### src/rtl/c17_bist_ctrl.sv
// BIST controller for 5-input/2-output CUTs such as c17: an LFSR drives one pattern per cycle,
// a MISR compacts the responses, and the final signature is compared against a golden value.
module c17_bist_ctrl #(
    parameter int unsigned PAT_COUNT = 31,
    parameter logic [4:0]  SEED      = 5'b00001,
    parameter logic [7:0]  GOLDEN    = 8'h00
) (
    input  logic       clk,
    input  logic       rst,
    input  logic       start,
    input  logic [1:0] cut_out,
    output logic [4:0] cut_in,
    output logic       busy,
    output logic       done,
    output logic       pass,
    output logic [7:0] signature
);

    if (PAT_COUNT < 1 || PAT_COUNT > 255) begin : g_bad_pat_count
        $error("PAT_COUNT must be in 1..255");
    end

    // An all-zero seed would lock the LFSR, so it is promoted to 1.
    localparam logic [4:0] SeedEff = (SEED == 5'd0) ? 5'd1 : SEED;
    localparam logic [7:0] LastCnt = 8'(PAT_COUNT - 1);

    typedef enum logic [1:0] {
        StIdle,
        StRun,
        StCmp
    } state_t;

    state_t     state_q, state_d;
    logic [4:0] lfsr_q, lfsr_d;
    logic [7:0] misr_q, misr_d;
    logic [7:0] cnt_q, cnt_d;
    logic       done_q, done_d;
    logic       pass_q, pass_d;

    always_comb begin
        state_d = state_q;
        lfsr_d  = lfsr_q;
        misr_d  = misr_q;
        cnt_d   = cnt_q;
        pass_d  = pass_q;
        done_d  = 1'b0;
        unique case (state_q)
            StIdle: begin
                if (start) begin
                    state_d = StRun;
                    lfsr_d  = SeedEff;
                    misr_d  = 8'h00;
                    cnt_d   = 8'h00;
                    pass_d  = 1'b0;
                end
            end
            StRun: begin
                misr_d = {misr_q[6:0], misr_q[7] ^ misr_q[5] ^ misr_q[4] ^ misr_q[3]}
                         ^ {6'b0, cut_out};
                lfsr_d = {lfsr_q[3:0], lfsr_q[4] ^ lfsr_q[1]};
                cnt_d  = cnt_q + 8'd1;
                if (cnt_q == LastCnt) begin
                    state_d = StCmp;
                end
            end
            StCmp: begin
                state_d = StIdle;
                pass_d  = (misr_q == GOLDEN);
                done_d  = 1'b1;
            end
            default: state_d = StIdle;
        endcase
    end

    always_ff @(posedge clk or posedge rst) begin
        if (rst) begin
            state_q <= StIdle;
            lfsr_q  <= 5'd0;
            misr_q  <= 8'h00;
            cnt_q   <= 8'h00;
            done_q  <= 1'b0;
            pass_q  <= 1'b0;
        end else begin
            state_q <= state_d;
            lfsr_q  <= lfsr_d;
            misr_q  <= misr_d;
            cnt_q   <= cnt_d;
            done_q  <= done_d;
            pass_q  <= pass_d;
        end
    end

    assign cut_in    = (state_q == StIdle) ? 5'd0 : lfsr_q;
    assign busy      = (state_q != StIdle);
    assign done      = done_q;
    assign pass      = pass_q;
    assign signature = misr_q;

endmodule

### config.mk
export PLATFORM = ihp-sg13g2
export DESIGN_NAME = c17_bist_ctrl
export DESIGN_NICKNAME = d
export VERILOG_FILES = /design/src/rtl/c17_bist_ctrl.sv
export SDC_FILE = /design/constraint.sdc
export NUM_CORES = 1
export LEC_CHECK = 0
export BUFFER_PORTS_ARGS = -buffer_cell sg13g2_buf_2
export CORE_MARGIN = 20
export CORE_UTILIZATION = 40
export CTS_CLUSTER_SIZE = 6
export DETAILED_ROUTE_END_ITERATION = 7
export RECOVER_POWER = 25
export SKIP_CTS_REPAIR_TIMING = 1
export SLEW_MARGIN = 15
export SYNTH_ARGS = -nofsm -noshare
export SYNTH_HDL_FRONTEND = slang
export SYNTH_SLANG_ARGS = --single-unit
export TNS_END_PERCENT = 10
### constraint.sdc
create_clock -name clk -period 2.1 [get_ports clk]
set_input_delay 0.105 -clock clk [delete_from_list [all_inputs] [get_ports clk]]
set_output_delay 0.105 -clock clk [all_outputs]
set_load 0.05 [all_outputs]
# Word level (Yosys, flattened, before mapping)
# Index checks and enable logic that the tools add are counted.
[classes] add_sub_neg=1 eq_ne=5 n_mux=12 bitwise=5 n_reduce_logical=8
[ops] operator="8-bit one-hot mux with 2 select lines" n=2
[ops] operator="5-bit two-way mux" n=2
[ops] operator="5-bit one-hot mux with 2 select lines" n=1
[ops] operator="8-bit by 1-bit adder with 8-bit output (second input constant)" n=1
[ops] operator="8-bit by 5-bit equality test with 1-bit output (second input constant)" n=1
[ops] operator="8-bit logical NOT" n=1
[ops] operator="8-bit two-way mux" n=1
[ops] operator="8-bit by 2-bit XOR with 8-bit output" n=1
[ops] operator="2-bit AND reduction" n=3
[ops] operator="2-bit nonzero test" n=3
[ops] operator="2-bit two-way mux" n=2
[ops] operator="2-bit inequality test (second input constant)" n=2
[ops] operator="2-bit one-hot mux with 2 select lines" n=1
[ops] operator="1-bit XOR" n=4
[ops] operator="2-bit by 1-bit equality test with 1-bit output (second input constant)" n=1
[ops] operator="2-bit equality test (second input constant)" n=1
[ops] operator="2-bit logical NOT" n=1
[ops] operator="1-bit two-way mux" n=2
[ops] operator="1-bit one-hot mux with 2 select lines" n=1
[word_totals] ff_bits=25 in_bits=5 out_inout_bits=16 elab_cells=37

# Logic depth before layout (Yosys ltp)
# Gate-level depths: netlist (run 1).
[depth] word_depth=5 mapped_depth=7 depth_no_buf=4

# Worst setup path after synthesis (run 1)
# No wires, ideal clock.
[synth_path] path_type="reg2reg" startpoint="reg state_q[1]" endpoint="reg cnt_q[7]" setup_ps=122 arrival_ps=790 required_ps=1978 setup_slack_ps=1188 path_stages_with_launch=5 cell_sequence="dfrbpq_1 -> inv_4 -> nand4_1 -> nor3_1 -> mux2_1"
[synth_via] elab_chain_cells=3
[synth_lines] element="start: declaration" line_no="33" rtl="state_t state_q, state_d;"
[synth_lines] element="start signal: assignment" line_no="77" rtl="state_q <= StIdle;"
[synth_lines] element="start signal: assignment" line_no="84" rtl="state_q <= state_d;"
[synth_lines] element="2-bit by 1-bit equality test with 1-bit output or 2-bit logical NOT (tied branches)" line_no="47" rtl="unique case (state_q)"
[synth_lines] element="2-bit nonzero test (no line) or 2-bit inequality test (tied branches)"
[synth_lines] element="2-bit AND reduction (no line)"
[synth_lines] element="end signal: assignment" line_no="87" rtl="cnt_q <= cnt_d;"
[synth_lines] element="end: declaration" line_no="36" rtl="logic [7:0] cnt_q, cnt_d;"
# Several ways; a longest one is shown, not always the timed one.
# A chain may end at the register's enable or synchronous reset.

# Worst setup path in the final report (run 1)
[layout_path] startpoint="reg state_q[1]" endpoint="reg cnt_q[4]"
# Same word-level chain as after synthesis.

==> results of run 1 <==
==> layout by cell type, fill, tap and decap left out, drive strengths merged <==
cell	Yosys	routed
mux2	2	2
o21ai	7	7
xor2	2	2
nand4	2	2
nor3	4	4
and2	2	2
or2	1	1
inv	21	24
buf	5	30
nor2b	5	5
nor4	3	3
nand3	3	3
nand3b	2	2
a22oi	13	13
xnor2	5	5
dfrbpq	25	25
nand2b	2	2
a21oi	3	3
nor2	10	10
nand2	6	6
==> Yosys cell counts, types with 3 or more instances <==
master | instances | area [sq um]
a21oi_1 | 3 | 27.2
nor3_1 | 4 | 36.3
nor2b_1 | 5 | 45.4
xnor2_1 | 5 | 72.6
buf_2 | 3 | 27.2
a22oi_1 | 13 | 141
dfrbpq_1 | 25 | 1220
nand3_1 | 3 | 27.2
nor2_1 | 8 | 58.1
inv_1 | 20 | 109
o21ai_1 | 7 | 63.5
nor4_1 | 3 | 32.7
nand2_1 | 6 | 43.5
==> power breakdown <==
part | internal [mW] | switching (mW) | total (mW)
clock | 0.0923 | 0.104 | 0.196
combinational | 0.271 | 0.517 | 0.789
sequential | 0.957 | 0.138 | 1.10
==> critical path, cell delays in order (launching register included) <==
cell	delay, ns
dfrbpq_1	0.26
inv_4	0.05
nand4_1	0.25
nor3_1	0.19
mux2_1	0.19
==> area by class of cell <==
cell class,count,area share
repair buffers,25,0.0915
flip-flops and latches,25,0.515
multi-input cells,72,0.306
inverters,21,0.0503
clock buffers,5,0.0305
clock inverters,3,0.00686
==> per-layer routing <==
| layer | wire (um) | track usage | vias to the layer above |
|---|---|---|---|
| Metal5 | 0 | 0 | - |
| Metal4 | 23 | 0 | 0 |
| Metal3 | 1670 | 0.0716 | 2 |
| Metal2 | 1900 | 0.104 | 424 |
| Metal1 | - | - | 480 |
==> state kept, by name (all words and copies together), names as in the netlist <==
name and flops:
cnt_q 8, signature 8, done 1, lfsr_q 5, state_q 2, pass 1
==> path summary, 6_finish.rpt <==
check	to	slack (ns)	startpoint
worst max-delay path	cnt_q[4]	1.05	state_q[1]
worst min-delay path	state_q[0]	0.1	start
worst max register to register	cnt_q[4]	1.05	state_q[1]
worst min register to register	pass	0.30	pass
max in group asynchronous	done	1.33	rst
min in group asynchronous	signature[3]	0.26	rst
==> stage by stage <==
stage	total power [mW]	cells	worst slack (ns)	cell area [sq um]	hold WS, ns
after floorplan	1.69	123	1.19	2140	0.201
after global placement	1.89	143	1.08	2290	0.295
after detailed placement	1.90	143	1.06	2290	0.294
after CTS	2.10	151	1.05	2380	0.0933
after global routing	2.20	151	0.973	2380	0.0956
final	2.08	151	1.05	2380	0.0977
==> cells by family after synthesis <==
group                     after synthesis  synth area share
AOI/OAI and AO/OA                      23             0.108
xor gates and xnor gates                7            0.0475
buffers and inverters                  26            0.0866
DFF                                    25             0.573
muxes                                   2            0.0170
and+or+nand+nor                        40             0.167
==> run metrics, run 1 <==
ANT cells 0; die area ~13000 sq um; Skew-Pair Late Insertion Delay 0.20 ns; Rel. slew slack 0.891; outcome finished, final reports clean; number of vias per cell 6.00; Setup TNS 0 ns; via count 906; synthesis-to-finish area growth 11.3%; DR iter-0 viols 50; Routed WL 3590 um; GRT Overall Usage 0.0429; total of max-cap violations 0; first-pass GRT wire length slightly below 6000 um; reg2reg path depth 4; CP Max Fanout 7; Worst Setup End Kind flop; TritonCTS clock tree built; CTS Buf Count 5; clock buffer depth 2; CTS Root Cell buf_4; Core Area 4930 sq um; syn_area_per_cell 17.4 sq um; Tap Cells 0; FF/Latch Area 1220 sq um; Syn Inst Count 123; CTS sink count 25; routability cong. just over 0.5; post-synthesis sequential area ratio 0.573; RSZ-0062 raised after global routing false; footprint of the multi-input gates 728 sq um; Hold Path Depth 3; CP required 2.18 ns; Seq cells post-synth 25; Tcrit/Tclk final 0.502; DRC 0; net count after synthesis 128; Die X about 110 um; per-cell routed wire length 23.8 um; Startpoint Class flop; layout filler cell count ~300; Setup-failing EPs final 0; largest net degree at the start of global routing 9; I/O Buffers 20; final core occ 0.482; row count 18; First-pass DRT Iterations 4; crit path kind flop to flop; HP Class input pin to flop; pwr dens around 870 nW/um^2; Worst Clk Skew 0.00576 ns; Max Fclk ~0.95 GHz; antenna violations before repair 0; Most used DFF post-synth dfrbpq_1; Critical Path AT about 1.1 ns; max-fanout violation count 0; clock period minus worst slack about 1.1 ns; P_leak 169 nW; count of final hold-check violations 0; vias in the first global route 996; Synth cell types 24; worst slew pin tran 0.273 ns; ANT nets after route 0; Congestion Overflow GR 0; Final HPWL DP 2720 um; I/O pin cnt 21; Max VDD drop 0.00947 V; max-slew violations 0; Clock transition at path regs roughly 0.050 ns; Final #Nets roughly 160; synth warn 1; Die H 113 um; Starting Density 0.433; synthesized area 2140 sq um; CTS HTree Levels 2; share of layout cells above drive strength 1 0.185
No activity file was read; power rests on OpenSTA's default activity.
==> inputs of run 2 (changes only) <==
--- a/config.mk
+++ b/config.mk
@@ -5,6 +5,7 @@
 export SDC_FILE = /design/constraint.sdc
 export NUM_CORES = 1
 export LEC_CHECK = 0
+export ABC_AREA = 1
 export BUFFER_PORTS_ARGS = -buffer_cell sg13g2_buf_2
 export CORE_MARGIN = 20
 export CORE_UTILIZATION = 40
==> constraint.sdc (replaced) <==
create_clock -name clk -period 1 [get_ports clk]
set_input_delay 0.05 -clock clk [delete_from_list [all_inputs] [get_ports clk]]
set_output_delay 0.05 -clock clk [all_outputs]
set_load 0.05 [all_outputs]
==> run 2 against run 1 <==
  * Sequential power rose by 99%
  * Worst hold slack worse by 0.083 ns
  * First-iteration DRC count rose by 16%
  * Flip-flop and latch count unchanged
  * Utilization increased by 1.7 points
  * Final cell count up 13%
  * Final area is 4.2% higher
  * Combinational power rose by 110%
  * Die area is 0.60% higher
  * Count of clock-buffer cells in the layout stayed put
==> run metrics, run 2 <==
Hold Path Depth 2 (was 3); max-slew violations 0 (unchanged); P_leak 166 nW (was 169 nW); Critical Path AT 0.98 ns (was 1.14 ns); HP Class input pin to flop (unchanged); Crit path top cell by count a21oi_1; synthesis-to-finish area growth 14.9% (was 11.3%); routed length on Metal4 26 um (was 23 um); outcome finished, final reports clean (unchanged); I/O pin cnt 21 (unchanged); CP bufs+invs 2 (was 1); CP required 1.07 ns (was 2.18 ns); Synth area leader dfrbpq_1 (unchanged); Congestion Overflow GR 0 (unchanged); largest family of logic cells by synthesized area simple AND/OR/NAND/NOR gates (unchanged); max-fanout violation count 0 (unchanged); per-cell routed wire length 22.5 um (was 23.8 um); CTS sink count 25 (unchanged); CP Max Fanout 8 (was 7); crit path kind flop to flop (unchanged); ANT cells 0 (unchanged); wl on Metal2 1970 um (was 1900 um); clock buffer depth 2 (unchanged); Seq cells post-synth 25 (unchanged); Levels on crit path 5 (was 4); I/O Buffers 20 (unchanged); Starting Density 0.435 (was 0.433); DRC 0 (unchanged); Die H 113 um (about the same); Max Fclk 1.10 GHz (was 0.948 GHz); Routed WL 3830 um (was 3590 um); total of max-cap violations 0 (unchanged); crit-path cells inv_2 > nor2_2 > buf_1 > a21oi_1 > a21oi_1 (was inv_4 > nand4_1 > nor3_1 > mux2_1); post-synthesis mux area share 0 (was 0.0170); CP max-delay cell dfrbpq_1 (unchanged); worst slew pin tran 0.234 ns (was 0.273 ns); Metal3 wire len 1830 um (was 1670 um); Skew-Pair Late Insertion Delay 0.19 ns (was 0.20 ns); Synth top area share 0.568 (was 0.573); largest net degree at the start of global routing 9 (unchanged); Synth cell types 22 (was 24); RSZ-0062 raised after global routing false (unchanged); most frequent cells in the layout dfrbpq_1, inv_1, buf_2, nand2_1, o21ai_1 (was dfrbpq_1, inv_1, buf_2, a22oi_1, nor2_1); post-place setup slack 0.0862 ns (was 1.06 ns); Clock transition at path regs 0.05 ns (about the same); compound-cell area share of the yosys netlist 0.140 (was 0.108); share of layout cells above drive strength 1 0.247 (was 0.185); Tcrit/Tclk final 0.909 (was 0.502); CTS Root Cell buf_4 (unchanged); Worst Setup End Kind flop (unchanged); Tap Cells 0 (unchanged); Die X 113 um (about the same); reg2reg path depth 5 (was 4); DR iter-0 viols 58 (was 50); routability cong. 0.503 (unchanged); count leader, synth dfrbpq_1 (unchanged); net count after synthesis 140 (was 128); post-synthesis sequential area ratio 0.568 (was 0.573); row count 18 (unchanged); synth top area cells dfrbpq_1, nand2_1, o21ai_1 (was dfrbpq_1, a22oi_1, inv_1); Total Power 4.25 mW (was 2.08 mW); Final #Nets 174 (was 155); most common cell after layout, fill and taps aside dfrbpq_1 (unchanged); Startpoint Class flop (unchanged); Top Family by Delay on Critical Path buffers and inverters (was simple AND/OR/NAND/NOR gates); Core Area 4960 sq um (was 4930 sq um); Syn Inst Count 135 (was 123); Most used DFF post-synth dfrbpq_1 (unchanged); PnR worst setup slack 0.0911 ns (was 1.05 ns); Setup TNS 0 ns (unchanged); CTS HTree Levels 2 (unchanged); die area 12900 sq um (was 12800 sq um); via count 954 (was 906); Final HPWL DP 3000 um (was 2720 um); post-synthesis simple-gate area fraction 0.204 (was 0.167); Worst Clk Skew 0.00226 ns (was 0.00576 ns); vias in the first global route 1017 (was 996); pwr dens 1710 nW/um^2 (was 875 nW/um^2); count of final hold-check violations 0 (unchanged); First-pass DRT Iterations 4 (unchanged); XOR/XNOR Fraction of Synth Area 0.0135 (was 0.0475); clock period minus worst slack 0.909 ns (was 1.05 ns); CTS Buf Count 5 (unchanged); syn_area_per_cell 16.0 sq um (was 17.4 sq um); antenna violations before repair 0 (unchanged); Setup-failing EPs final 0 (unchanged); number of vias per cell 5.61 (was 6.00); synth warn 1 (unchanged); GRT Overall Usage 0.0461 (was 0.0429); synthesized area 2160 sq um (was 2140 sq um); TritonCTS clock tree built (unchanged); Max VDD drop 0.00943 V (was 0.00947 V); Synth top cells by count dfrbpq_1, inv_1, nand2_1 (was dfrbpq_1, inv_1, a22oi_1); first-pass GRT wire length 6380 um (was 5880 um); Crit path largest cell delay 0.23 ns (was 0.26 ns); Rel. slew slack 0.907 (was 0.891); ANT nets after route 0 (unchanged)
-- run 2: cell families (layout without fill, tap and decap cells) --
family                 count (synthesis)  count (layout)
AND/OR/NAND/NOR                       52              52
AO/OA/AOI/OAI                         30              30
buffers and inverters                 26              61
flip-flops                            25              25
XOR/XNOR                               2               2
-- run 2: path summary, 6_finish.rpt --
check / from / to / slack (ns)
worst max-delay path: state_q[0] / cnt_q[4] / 0.09
worst min-delay path: start / cnt_q[1] / 0.01
worst max register to register: state_q[0] / cnt_q[4] / 0.09
worst min register to register: cnt_q[4] / cnt_q[4] / 0.30
max in group asynchronous: rst / signature[7] / 0.51
min in group asynchronous: rst / cnt_q[5] / 0.19
-- run 2: routing by layer --
metal / global-route usage / share of wire / up-vias
Metal1: - / - / 526
Metal2: 0.113 / 0.52 / 418
Metal3: 0.0758 / 0.48 / 10
Metal4: 0 / 0.0068 / 0
Metal5: 0 / 0 / -
-- run 2: report_power, final --
group,internal (mW),switching [mW]
Sequential,1.96,0.230
Clock,0.194,0.225
Combinational,0.513,1.13
-- run 2: cell type report --
class	count	area (sq um)
Timing Repair Buffer	29	249
Clock buffer	5	72.6
Sequential cell	25	1230
Clock inverter	3	16.3
Inverter	24	142
Multi-Input combinational cell	84	773
Fill cell	298	2490
-- run 2: through the flow --
step | hold WS [ns] | area, sq um | util | std cells
floorplan | 0.131 | 2160 | - | 135
global placement | 0.232 | 2390 | 0.481 | 162
detailed placement | 0.220 | 2390 | 0.481 | 162
CTS | 0.0120 | 2470 | 0.499 | 170
global route | 0.0182 | 2480 | 0.499 | 170
finish | 0.0145 | 2480 | 0.499 | 170
-- run 2: worst register-to-register path: cells and delay by family, from the launching register on --
kind                   cells  stage delay (ns)
DFF                        1             0.23
buffers and inverters      2             0.27
AOI/OAI and AO/OA          2             0.17
and+or+nand+nor            1             0.13
